[config.mk]
export PLATFORM = asap7
export DESIGN_NAME = gps_ack_peak
export DESIGN_NICKNAME = d
export VERILOG_FILES = /design/src/rtl/gps_ack_peak.sv
export SDC_FILE = /design/constraint.sdc
export NUM_CORES = 2
export LEC_CHECK = 0
export ABC_AREA = 0
export BUFFER_PORTS_ARGS = -buffer_cell BUFx2_ASAP7_75t_R
export CORE_ASPECT_RATIO = 1.5
export CORE_UTILIZATION = 55
export CORNER = BC
export DETAILED_ROUTE_END_ITERATION = 12
export PLACE_DENSITY_LB_ADDON = 0.05
export SLEW_MARGIN = 10
export SYNTH_ARGS = -nofsm -noshare
export SYNTH_HDL_FRONTEND = slang
export SYNTH_SLANG_ARGS = --single-unit
export TNS_END_PERCENT = 1
[constraint.sdc]
# times in ps, capacitances in fF
create_clock -name clk -period 6010 [get_ports clk]
set_clock_uncertainty 15 [all_clocks]
set_input_delay 300.5 -clock clk [delete_from_list [all_inputs] [get_ports clk]]
set_output_delay 300.5 -clock clk [all_outputs]
set_load 3 [all_outputs]
[src/rtl/gps_ack_peak.sv]
// gps_ack_peak: tracks per-channel correlation energy peaks across a search and
// reports one peak record per channel over valid/ready when the search completes.
module gps_ack_peak #(
    parameter int unsigned NUM_CH = 8,
    parameter int unsigned INT_W  = 14,
    parameter int unsigned THRESH = 1000000
) (
    input  logic                     clk,
    input  logic                     rst,
    input  logic                     search_start,
    input  logic                     corr_complete,
    input  logic                     search_complete,
    input  logic [NUM_CH*6-1:0]      sat,
    input  logic [NUM_CH*INT_W-1:0]  integrator_i,
    input  logic [NUM_CH*INT_W-1:0]  integrator_q,
    input  logic [9:0]               code_phase,
    input  logic [4:0]               code_nco_frac,
    input  logic [15:0]              doppler_omega,
    output logic                     busy,
    output logic [7:0]               drop_cnt,
    output logic                     result_valid,
    input  logic                     result_ready,
    output logic [2:0]               result_ch,
    output logic [5:0]               result_sat,
    output logic [9:0]               result_code_phase,
    output logic [4:0]               result_frac,
    output logic [15:0]              result_doppler,
    output logic [2*INT_W-1:0]       result_mag,
    output logic                     result_detect,
    output logic                     report_done
);
    localparam int unsigned MAG_W  = 2 * INT_W;
    localparam int unsigned SQ_W   = 2 * INT_W - 1;
    localparam int unsigned PROD_W = 2 * INT_W;
    localparam int unsigned CH_W   = 3;
    localparam int unsigned CNT_W  = CH_W + 1;

    localparam logic [1:0] S_IDLE   = 2'd0;
    localparam logic [1:0] S_SCAN   = 2'd1;
    localparam logic [1:0] S_REPORT = 2'd2;

    logic [1:0] state, state_d;
    logic       corr_q, search_q, pending;
    logic       corr_edge, search_edge;
    logic       start_scan, start_report, report_last;
    logic       feed_en, scan_last, accept, ld_en;
    logic [CH_W-1:0] ld_idx, feed_idx;

    // snapshot of the captured correlation set
    logic        [5:0]       snap_sat [NUM_CH];
    logic signed [INT_W-1:0] snap_i   [NUM_CH];
    logic signed [INT_W-1:0] snap_q   [NUM_CH];
    logic [9:0]  snap_cp;
    logic [4:0]  snap_frac;
    logic [15:0] snap_dop;

    // peak table
    logic [MAG_W-1:0] pk_mag  [NUM_CH];
    logic [5:0]       pk_sat  [NUM_CH];
    logic [9:0]       pk_cp   [NUM_CH];
    logic [4:0]       pk_frac [NUM_CH];
    logic [15:0]      pk_dop  [NUM_CH];

    // energy pipeline
    logic [CNT_W-1:0] feed_cnt;
    logic             a_vld, b_vld;
    logic [CH_W-1:0]  a_ch, b_ch;
    logic [SQ_W-1:0]  a_i2, a_q2;
    logic [MAG_W-1:0] b_mag;

    assign corr_edge   = corr_complete & ~corr_q;
    assign search_edge = search_complete & ~search_q;
    assign feed_idx    = feed_cnt[CH_W-1:0];
    assign feed_en     = (state == S_SCAN) && (feed_cnt < CNT_W'(NUM_CH));
    assign scan_last   = (state == S_SCAN) && b_vld && (b_ch == CH_W'(NUM_CH - 1));
    assign accept      = (state == S_REPORT) && result_valid && result_ready;
    assign ld_en       = start_report || (accept && !report_last);
    assign ld_idx      = start_report ? CH_W'(0) : result_ch + CH_W'(1);

    always_ff @(posedge clk or posedge rst) begin
        if (rst) state <= S_IDLE;
        else     state <= state_d;
    end

    // next state; search_start overrides everything, a same-cycle corr edge still scans
    always_comb begin
        state_d      = state;
        start_scan   = 1'b0;
        start_report = 1'b0;
        report_last  = 1'b0;
        if (search_start) begin
            if (corr_edge) begin
                state_d    = S_SCAN;
                start_scan = 1'b1;
            end else begin
                state_d = S_IDLE;
            end
        end else begin
            case (state)
                S_IDLE: begin
                    if (corr_edge) begin
                        state_d    = S_SCAN;
                        start_scan = 1'b1;
                    end else if (search_edge) begin
                        state_d      = S_REPORT;
                        start_report = 1'b1;
                    end
                end
                S_SCAN: begin
                    if (scan_last) begin
                        if (pending || search_edge) begin
                            state_d      = S_REPORT;
                            start_report = 1'b1;
                        end else begin
                            state_d = S_IDLE;
                        end
                    end
                end
                S_REPORT: begin
                    if (accept && (result_ch == CH_W'(NUM_CH - 1))) begin
                        state_d     = S_IDLE;
                        report_last = 1'b1;
                    end
                end
                default: state_d = S_IDLE;
            endcase
        end
    end

    // edge history, pending search and drop counting
    always_ff @(posedge clk or posedge rst) begin
        if (rst) begin
            corr_q   <= 1'b0;
            search_q <= 1'b0;
            pending  <= 1'b0;
            drop_cnt <= 8'd0;
        end else begin
            corr_q   <= corr_complete;
            search_q <= search_complete;
            if (search_start || start_report)         pending <= 1'b0;
            else if (search_edge && state_d == S_SCAN) pending <= 1'b1;
            if (search_start)
                drop_cnt <= 8'd0;
            else if (corr_edge && state != S_IDLE && drop_cnt != 8'hFF)
                drop_cnt <= drop_cnt + 8'd1;
        end
    end

    always_ff @(posedge clk or posedge rst) begin
        if (rst) begin
            for (int c = 0; c < int'(NUM_CH); c++) begin
                snap_sat[c] <= '0;
                snap_i[c]   <= '0;
                snap_q[c]   <= '0;
            end
            snap_cp   <= '0;
            snap_frac <= '0;
            snap_dop  <= '0;
        end else if (start_scan) begin
            for (int c = 0; c < int'(NUM_CH); c++) begin
                snap_sat[c] <= sat[c*6 +: 6];
                snap_i[c]   <= integrator_i[c*INT_W +: INT_W];
                snap_q[c]   <= integrator_q[c*INT_W +: INT_W];
            end
            snap_cp   <= code_phase;
            snap_frac <= code_nco_frac;
            snap_dop  <= doppler_omega;
        end
    end

    // squares fit SQ_W unsigned bits, their sum fits MAG_W without overflow
    always_ff @(posedge clk or posedge rst) begin
        if (rst) begin
            feed_cnt <= '0;
            a_vld    <= 1'b0;
            a_ch     <= '0;
            a_i2     <= '0;
            a_q2     <= '0;
            b_vld    <= 1'b0;
            b_ch     <= '0;
            b_mag    <= '0;
        end else if (start_scan || search_start) begin
            feed_cnt <= '0;
            a_vld    <= 1'b0;
            b_vld    <= 1'b0;
        end else begin
            a_vld <= feed_en;
            if (feed_en) begin
                feed_cnt <= feed_cnt + CNT_W'(1);
                a_ch     <= feed_idx;
                a_i2     <= SQ_W'(PROD_W'(snap_i[feed_idx]) * PROD_W'(snap_i[feed_idx]));
                a_q2     <= SQ_W'(PROD_W'(snap_q[feed_idx]) * PROD_W'(snap_q[feed_idx]));
            end
            b_vld <= a_vld;
            if (a_vld) begin
                b_ch  <= a_ch;
                b_mag <= MAG_W'(a_i2) + MAG_W'(a_q2);
            end
        end
    end

    // strict greater-than keeps the earliest coordinates on ties
    always_ff @(posedge clk or posedge rst) begin
        if (rst) begin
            for (int c = 0; c < int'(NUM_CH); c++) begin
                pk_mag[c]  <= '0;
                pk_sat[c]  <= '0;
                pk_cp[c]   <= '0;
                pk_frac[c] <= '0;
                pk_dop[c]  <= '0;
            end
        end else if (search_start) begin
            for (int c = 0; c < int'(NUM_CH); c++) begin
                pk_mag[c]  <= '0;
                pk_sat[c]  <= '0;
                pk_cp[c]   <= '0;
                pk_frac[c] <= '0;
                pk_dop[c]  <= '0;
            end
        end else if (b_vld && (b_mag > pk_mag[b_ch])) begin
            pk_mag[b_ch]  <= b_mag;
            pk_sat[b_ch]  <= snap_sat[b_ch];
            pk_cp[b_ch]   <= snap_cp;
            pk_frac[b_ch] <= snap_frac;
            pk_dop[b_ch]  <= snap_dop;
        end
    end

    always_ff @(posedge clk or posedge rst) begin
        if (rst) begin
            busy              <= 1'b0;
            result_valid      <= 1'b0;
            report_done       <= 1'b0;
            result_ch         <= '0;
            result_sat        <= '0;
            result_code_phase <= '0;
            result_frac       <= '0;
            result_doppler    <= '0;
            result_mag        <= '0;
            result_detect     <= 1'b0;
        end else begin
            busy         <= (state_d == S_SCAN);
            result_valid <= (state_d == S_REPORT);
            report_done  <= report_last;
            if (ld_en) begin
                result_ch         <= ld_idx;
                result_sat        <= pk_sat[ld_idx];
                result_code_phase <= pk_cp[ld_idx];
                result_frac       <= pk_frac[ld_idx];
                result_doppler    <= pk_dop[ld_idx];
                result_mag        <= pk_mag[ld_idx];
                result_detect     <= (pk_mag[ld_idx] >= MAG_W'(THRESH));
            end
        end
    end

endmodule

[asap7_excerpts/config.mk]
# Excerpt of asap7/config.mk
# A value set with ?= is a default, which the design's own settings replace.
export DONT_USE_CELLS          = *x1p*_ASAP7* *xp*_ASAP7*
export DONT_USE_CELLS          += SDF* ICG*
export IO_PLACER_H             ?= M4
export IO_PLACER_V             ?= M5
export PLACE_DENSITY ?= 0.60
export MIN_ROUTING_LAYER       ?= M2
export MIN_CLK_ROUTING_LAYER   ?= M4
export MAX_ROUTING_LAYER       ?= M7
[asap7_excerpts/tech.lef]
# Excerpt of asap7/lef/asap7_tech_1x_201209.lef
LAYER M1
  TYPE ROUTING ;
  DIRECTION VERTICAL ;
  PITCH 0.036 ;
  WIDTH 0.018 ;
END M1
LAYER M2
  TYPE ROUTING ;
  DIRECTION HORIZONTAL ;
  WIDTH 0.018 ;
  PITCH 0.045 0.036 ;
END M2
LAYER M3
  TYPE ROUTING ;
  DIRECTION VERTICAL ;
  PITCH 0.036 ;
  WIDTH 0.018 ;
END M3
LAYER M4
  TYPE ROUTING ;
  DIRECTION HORIZONTAL ;
  PITCH 0.048 ;
  WIDTH 0.024 ;
END M4
LAYER M5
  TYPE ROUTING ;
  DIRECTION VERTICAL ;
  PITCH 0.048 ;
  WIDTH 0.024 ;
END M5
LAYER M6
  TYPE ROUTING ;
  DIRECTION HORIZONTAL ;
  PITCH 0.064 ;
  WIDTH 0.032 ;
END M6
LAYER M7
  TYPE ROUTING ;
  DIRECTION VERTICAL ;
  PITCH 0.064 ;
  WIDTH 0.032 ;
  TYPE ROUTING ;
  DIRECTION VERTICAL ;
END M7
# Excerpt of asap7/lef/asap7sc7p5t_28_R_1x_220121a.lef
SITE asap7sc7p5t
  CLASS CORE ;
  SIZE 0.054 BY 0.270 ;
END asap7sc7p5t
[asap7_excerpts/setRC.tcl]
# Excerpt of asap7/setRC.tcl
# Resistance in kohm and capacitance in fF, per um of wire. Final timing uses extracted values instead.
set_layer_rc -layer M2 -resistance 4.62311E-02 -capacitance 1.84542E-01
set_layer_rc -layer M3 -resistance 3.63251E-02 -capacitance 1.53955E-01
set_layer_rc -layer M4 -resistance 2.03083E-02 -capacitance 1.89434E-01
set_layer_rc -layer M5 -resistance 1.93005E-02 -capacitance 1.71593E-01
set_layer_rc -layer M6 -resistance 1.18619E-02 -capacitance 1.76146E-01
set_layer_rc -layer M7 -resistance 1.25311E-02 -capacitance 1.47030E-01
set_wire_rc -signal -resistance 3.23151E-02 -capacitance 1.73323E-01
set_wire_rc -clock -resistance 5.13971E-02 -capacitance 1.44549E-01
[asap7_excerpts/cells.lib]
/* Parts of the Liberty data used for synthesis and timing (excerpt, values as in the source). It
   holds, for a selection of cell families, the type with the most instances after synthesis. Some
   cells of the worst setup path after layout are included. Delay tables are given for some arcs of
   that path, cut to the rows and columns near its slews and loads. Of an arc's conditions, only
   those that set its delay on the path are kept. Units and nominal conditions, the same in each
   file, are given once. Everything else is left out. */
/* asap7/lib/NLDM/asap7sc7p5t_INVBUF_RVT_FF_nldm_220122.lib.gz */
library (asap7sc7p5t_INVBUF_RVT_FF_nldm_211120) {
  delay_model : table_lookup;
  capacitive_load_unit (1,ff);
  leakage_power_unit : "1pW";
  time_unit : "1ps";
  voltage_unit : "1V";
  input_threshold_pct_fall : 50;
  input_threshold_pct_rise : 50;
  nom_temperature : 0;
  nom_voltage : 0.77;
  output_threshold_pct_fall : 50;
  output_threshold_pct_rise : 50;
  slew_lower_threshold_pct_fall : 10;
  slew_lower_threshold_pct_rise : 10;
  slew_upper_threshold_pct_fall : 90;
  slew_upper_threshold_pct_rise : 90;
  operating_conditions (PVT_0P77V_0C) {
    process : 1;
    temperature : 0;
    voltage : 0.77;
  }
  lu_table_template (delay_template_7x7_x1) {
    variable_1 : input_net_transition;
    variable_2 : total_output_net_capacitance;
  }
  cell (BUFx6f_ASAP7_75t_R) {
    area : 0.1458;
    pin (Y) {
      direction : output;
      function : "A";
      max_capacitance : 184.32;
      timing () {
        related_pin : "A";
        timing_sense : positive_unate;
        timing_type : combinational;
        cell_fall (delay_template_7x7_x1) {
          index_1 ("80, 160, 320");
          index_2 ("46.08, 92.16, 184.32");
          values ( \
            "46.4456, 64.7215, 101.006", \
            "55.8543, 74.0139, 110.301", \
            "69.7688, 87.9994, 124.265" \
          );
        }
      }
    }
    pin (A) {
      direction : input;
      capacitance : 1.33316;
    }
  }
  cell (INVx1_ASAP7_75t_R) {
    area : 0.04374;
    leakage_power () {
      value : 32.6162;
    }
    pin (Y) {
      direction : output;
      function : "!A";
      max_capacitance : 46.08;
    }
    pin (A) {
      direction : input;
      capacitance : 0.683716;
    }
  }
}
/* asap7/lib/NLDM/asap7sc7p5t_OA_RVT_FF_nldm_211120.lib.gz */
library (asap7sc7p5t_OA_RVT_FF_nldm_211120) {
  lu_table_template (delay_template_7x7_x1) {
    variable_1 : input_net_transition;
    variable_2 : total_output_net_capacitance;
  }
  cell (OA211x2_ASAP7_75t_R) {
    area : 0.11664;
    pin (Y) {
      direction : output;
      function : "(A1 * B * C) + (A2 * B * C)";
      max_capacitance : 92.16;
      timing () {
        related_pin : "B";
        timing_sense : positive_unate;
        timing_type : combinational;
        when : "(A1 * A2 * C)";
        cell_fall (delay_template_7x7_x1) {
          index_1 ("5, 10, 20");
          index_2 ("1.44, 2.88");
          values ( \
            "25.5709, 28.4498", \
            "27.1545, 30.0301", \
            "30.2822, 33.1619" \
          );
        }
      }
    }
    pin (A1) {
      direction : input;
      capacitance : 0.541166;
    }
    pin (A2) {
      direction : input;
      capacitance : 0.570419;
    }
    pin (B) {
      direction : input;
      capacitance : 0.437017;
    }
    pin (C) {
      direction : input;
      capacitance : 0.447261;
    }
  }
  cell (OAI22x1_ASAP7_75t_R) {
    area : 0.1458;
    leakage_power () {
      value : 120.078;
    }
    pin (Y) {
      direction : output;
      function : "(!A1 * !A2) + (!B1 * !B2)";
      max_capacitance : 46.08;
    }
    pin (A1) {
      direction : input;
      capacitance : 1.19764;
    }
    pin (A2) {
      direction : input;
      capacitance : 1.33519;
    }
    pin (B1) {
      direction : input;
      capacitance : 1.10439;
    }
    pin (B2) {
      direction : input;
      capacitance : 1.24926;
    }
  }
}
/* asap7/lib/NLDM/asap7sc7p5t_SIMPLE_RVT_FF_nldm_211120.lib.gz */
library (asap7sc7p5t_SIMPLE_RVT_FF_nldm_250407) {
  lu_table_template (delay_template_7x7) {
    variable_1 : input_net_transition;
    variable_2 : total_output_net_capacitance;
  }
  cell (FAx1_ASAP7_75t_R) {
    area : 0.20412;
    pin (CON) {
      direction : output;
      function : "(!A * !B) + (!A * !CI) + (!B * !CI)";
      max_capacitance : 46.08;
    }
    pin (SN) {
      direction : output;
      function : "(A * B * !CI) + (A * !B * CI) + (!A * B * CI) + (!A * !B * !CI)";
      max_capacitance : 46.08;
      timing () {
        related_pin : "A";
        timing_sense : non_unate;
        timing_type : combinational;
        cell_fall (delay_template_7x7) {
          index_1 ("10, 20, 40");
          index_2 ("0.72, 1.44, 2.88, 5.76, 11.52");
          values ( \
            "28.2328, 37.3191, 55.275, 90.941, 162.141", \
            "30.541, 39.719, 57.7367, 93.4378, 164.741", \
            "34.4299, 43.9708, 62.355, 98.2969, 169.592" \
          );
        }
      }
    }
    pin (A) {
      direction : input;
      capacitance : 2.04328;
    }
    pin (B) {
      direction : input;
      capacitance : 2.24198;
    }
    pin (CI) {
      direction : input;
      capacitance : 1.65129;
    }
  }
  cell (NAND2x1_ASAP7_75t_R) {
    area : 0.08748;
    pin (Y) {
      direction : output;
      function : "(!A) + (!B)";
      max_capacitance : 46.08;
      timing () {
        related_pin : "B";
        timing_sense : negative_unate;
        timing_type : combinational;
        cell_rise (delay_template_7x7) {
          index_1 ("20, 40, 80");
          index_2 ("2.88, 5.76");
          values ( \
            "17.2648, 25.0184", \
            "22.7989, 31.8865", \
            "30.6842, 42.7136" \
          );
        }
      }
    }
    pin (A) {
      direction : input;
      capacitance : 1.07898;
    }
    pin (B) {
      direction : input;
      capacitance : 1.08055;
    }
  }
}
/* asap7/lib/NLDM/asap7sc7p5t_SEQ_RVT_FF_nldm_220123.lib */
library (asap7sc7p5t_SEQ_RVT_FF_nldm_220123) {
  cell (DFFASRHQNx1_ASAP7_75t_R) {
    area : 0.37908;
    leakage_power () {
      value : 190.671;
    }
    pin (QN) {
      direction : output;
      function : "IQN";
      max_capacitance : 46.08;
    }
    pin (CLK) {
      direction : input;
      capacitance : 0.503152;
    }
    pin (D) {
      direction : input;
      capacitance : 0.623429;
    }
    pin (RESETN) {
      direction : input;
      capacitance : 0.802909;
    }
    pin (SETN) {
      direction : input;
      capacitance : 1.16446;
    }
    ff (IQN,IQNN) {
      clear : "!SETN";
      clocked_on : "CLK";
      next_state : "!D";
      preset : "!RESETN";
    }
  }
}
# The excerpt's cells in the synthesized netlist
# synth_cell_usage
lib_cell,count,area_um2
DFFASRHQNx1,998,378.322
INVx1,684,29.918
OAI22x1,553,80.627
NAND2x1,531,46.452
FAx1,251,51.234
OA211x2,161,18.779
BUFx6f,6,0.875
types not in the excerpt (44),2896,308.629
total,6080,914.837

# Worst setup path after layout, arc by arc
# With extracted wires. A load is pins plus wire; the timer also models wire resistance, so a delay can differ from the table's value at that load.
# layout_launch
kind,reg2reg
launch_clk_at_ps,73.9
# layout_path_arcs
lib_cell,pins,edges,wire_delay_in_ps,input_slew_ps,fanout,output_load_fF,arc_delay_ps
DFFASRHQNx1,CLK to QN,rise to fall,0.0,14.2,23,20.50,92.7
BUFx6f,A to Y,fall to fall,0.8,119.4,49,47.32,38.4
BUFx16f,A to Y,fall to fall,35.8,118.3,74,69.70,37.5
OA211x2,A2 to Y,fall to fall,54.4,173.5,1,0.86,53.0
OR3x1,C to Y,fall to fall,0.1,14.2,1,1.39,23.6
OA21x2,B to Y,fall to fall,0.3,13.4,21,19.42,32.6
NAND2x1,B to Y,fall to rise,8.9,64.9,2,3.74,30.8
FAx1,B to SN,rise to fall,0.2,38.7,3,3.46,69.8
FAx1,CI to CON,fall to rise,0.3,71.6,1,0.72,28.4
FAx1,CON to SN,rise to fall,0.0,39.2,1,0.74,13.8
INVx1,A to Y,fall to rise,0.1,30.2,1,2.15,16.1
FAx1,A to SN,rise to fall,0.2,20.5,1,0.76,31.1
[... 5 more ...],--,--,--,--,--,--,--
INVx1,A to Y,fall to rise,0.0,21.6,1,2.09,13.9
FAx1,A to SN,rise to fall,0.1,17.9,3,3.77,67.4
MAJx2,B to Y,fall to fall,0.3,77.4,2,2.63,39.3
NOR3x1,A to Y,fall to rise,0.2,13.2,2,1.76,11.5
OA221x2,B2 to Y,rise to rise,0.1,17.5,2,2.32,19.6
OA211x2,A2 to Y,rise to rise,0.3,12.9,3,3.26,24.2
AOI211x1,B to Y,rise to fall,0.4,16.0,3,2.98,15.3
OR5x1,C to Y,fall to fall,0.5,38.7,2,2.08,41.0
OA211x2,C to Y,fall to fall,0.1,20.4,1,0.66,30.5
OA21x2,A1 to Y,fall to fall,0.0,9.2,5,4.83,23.0
OR4x1,D to Y,fall to fall,0.3,17.2,1,0.62,26.9
OA211x2,B to Y,fall to fall,0.1,11.8,1,0.73,26.3
# layout_path_end
arrival_time_ps,1082.5
t_required_ps,6062.9
slack_ps,4980.4

==> flow_metrics.py <==
metrics = {
    "routing": {
        "antenna_left": 0,
        "firstDrtPassIters": 4,
        "viasPerCell": 8.22,
        "routed_wl_um": 22700,
        "routedWlPerCell_um": 2.99,
        "drc_errors": 0,
        "drtIter0Drc": 1527,
        "vias": 62396,
    },
    "worst_setup_path": {
        "crit_fanout": 74,
        "cp-start-kind": "flop",
        "rrSetupSlack_ps": 4980,
        "end_kind": "flop",
        "criticalPathCategory": "flop to flop",
        "crit_required_ps": 6063,
        "crit_arrival_ps": 1082,
        "worst_path_max_delay_cell": "DFFASRHQNx1",
        "cp_common_cell": "FAx1",
        "crit_path_max_incr_delay_ps": 93,
    },
    "final_layout": {
        "antenna_cells": 0,
        "seqCellArea_um2": 378,
        "syn_to_final_growth_pct": 8.86,
        "drive_gt1_frac": 0.299,
        "fillCellCount": 8852,
        "multi_input_area_um2": 465,
        "layout.nets": 7654,
    },
    "synth": {
        "synth_area_um2": 915,
        "async_reset_ff_frac": 1.00,
        "synth.largest_area_cell": "DFFASRHQNx1",
        "yosysMostFrequentCell": "DFFASRHQNx1",
        "synth_common_cells": "998 x DFFASRHQNx1, 684 x INVx1, 553 x OAI22x1, 531 x NAND2x1, 406 x OA21x2",
        "ys_seq_area_frac": 0.414,
        "synth_seq_cells": 998,
        "synth_cells": 6080,
        "synthDistinctLibCells": 51,
        "synthTopCellsByArea": "DFFASRHQNx1 41%, OAI22x1 8.8%, FAx1 5.6%, NAND2x1 5.1%, OA21x2 4.5%",
        "netlist.area_leader.share": 0.414,
        "yosys_warnings": 1,
        "synthFlopType": "DFFASRHQNx1",
        "syn_area_per_cell_um2": 0.150,
    },
    "clock_tree": {
        "numCtsBuffers": 49,
        "ctsHoldBuffers": 0,
        "insertion_delay_ps": 84,
        "cts_root_buf": "BUFx16f",
        "post-cts-setup-buffers": 0,
        "cts_max_level": 2,
        "path_clk_slew_ps": 17,
        "tritoncts": "built",
        "cts_resized": 0,
        "cts.path.max_buffers": 3,
        "clock_sinks": 998,
    },
    "sta": {
        "rsz0062_at_grt": "no",
        "final_hold_viol_count": 0,
        "slew_violations": 73,
        "tns_ps": 0,
        "setup_viol": 0,
        "timing.hold.ws_ps": 14.7,
        "period_minus_slack_ps": 1030,
        "post-route-period-util": 0.171,
        "fmax_ghz": 0.971,
        "slew_headroom": -0.212,
        "tightest_slew_ps": 388,
    },
    "floorplanning": {
        "core_region_area_um2": 1650,
        "die_h_um": 52.0,
        "start_util": 0.554,
        "num_io_pins": 389,
        "dieArea_um2": 1830,
        "row_count": 184,
        "die_x_um": 35.3,
    },
    "outcome": {
        "violations": "max-slew violations",
        "status": "complete, but fails checks",
    },
    "global_routing": {
        "grt_use_total": 0.146,
        "grt_pass1_wl_um": 33700,
        "grt_start_max_net_pins": 123,
        "grt_overflow_total": 0,
        "grt_pass1_vias": 55853,
    },
    "hold_path": {
        "hp-class": "flop to flop",
    },
    "place": {
        "dpl.hpwl_um": 15100,
        "gp_congestion": 0.585,
        "portBuffers": 388,
    },
    "job": {
        "maxCapViolations": 0,
    },
}
-- metrics by stage --
step                area, um^2  utilization  worst slack (ps)  std cells
finish                     996        0.603              4980       7595
global route               996        0.603              4973       7595
CTS                        994        0.602              5016       7590
detailed placement         966        0.584              5018       7499
global placement           966        0.584              5024       7499
floorplan                  958            -              3763       7077
-- worst max-delay path: cells and delay by family, from the launching register on --
family | cells | cell delay (ps)
AOI/OAI and AO/OA | 8 | 225
adders and majority gates | 7 | 320
buffers and inverters | 6 | 134
DFF | 1 | 93
and+or+nand+nor | 5 | 134
-- placed cells by master, fill, tap and decap left out, types with 17 or more instances in the layout --
cell / netlist / final
DFFASRHQNx1: 998 / 998
TIEHIx1: 1 / 998
INVx1: 684 / 683
OAI22x1: 553 / 553
NAND2x1: 531 / 530
OA21x2: 406 / 406
AND2x2: 402 / 402
BUFx2: 372 / 393
AO21x1: 363 / 362
FAx1: 251 / 251
XNOR2x2: 217 / 217
OA211x2: 161 / 161
MAJx2: 130 / 130
AO221x1: 116 / 116
XOR2x2: 110 / 110
OR3x1: 105 / 99
NOR2x1: 86 / 86
AND3x1: 77 / 76
OR2x2: 68 / 68
OAI21x1: 56 / 56
AO22x1: 49 / 49
BUFx3: 60 / 48
BUFx24: 0 / 44
AOI21x1: 41 / 41
AO32x1: 37 / 37
OA22x2: 25 / 25
BUFx6f: 6 / 17
-- flip-flops by register name (all words and copies together) (netlist names), 28 cells and up --
name	cells
snap_q	112
snap_sat	48
pk_sat	48
pk_cp	80
pk_dop	128
snap_i	112
b_mag	28
pk_mag	224
result_mag	28
pk_frac	40
-- cell families (layout without fill, tap and decap cells) --
logic type / Yosys count / in the layout / synth area share
fa+ha+maj: 381 / 381 / 0.0747
simple gates: 1330 / 1330 / 0.129
other cells: 1 / 998 / 0.0000478
flops: 998 / 998 / 0.414
xor+xnor: 327 / 327 / 0.0573
compound gates: 1864 / 1864 / 0.247
buf+inv: 1179 / 1236 / 0.0780
-- worst paths after layout --
check / from / end / cells after the start
max: feed_cnt[0] / a_i2[26] / 26
min: snap_sat[27] / pk_sat[27] / 1
max reg2reg: feed_cnt[0] / a_i2[26] / 26
min reg2reg: snap_sat[27] / pk_sat[27] / 1
max in group asynchronous: rst / drop_cnt[2] / 7
min in group asynchronous: rst / snap_i[92] / 2
-- per-layer routing --
layer	GRT usage	vias up	wire [um]
M1	-	21114	-
M2	0.325	36494	7280
M3	0.326	4437	12300
M4	0.0358	347	2590
M5	0.0235	2	554
M6	0	2	0
M7	0	-	0
-- final cells by class --
cell class,count,share of cell area
clock buffer,72,0.0252
clock inverter,19,0.00346
inverter,687,0.0302
multi-input combinational,3902,0.467
sequential,998,0.380
tap,461,0.0135
tie,998,0.0438
timing repair buffer,458,0.0367
Power is left out: the tool's default activity adds up to more than one toggle a clock period on the data nets, which glitch-free logic cannot reach.
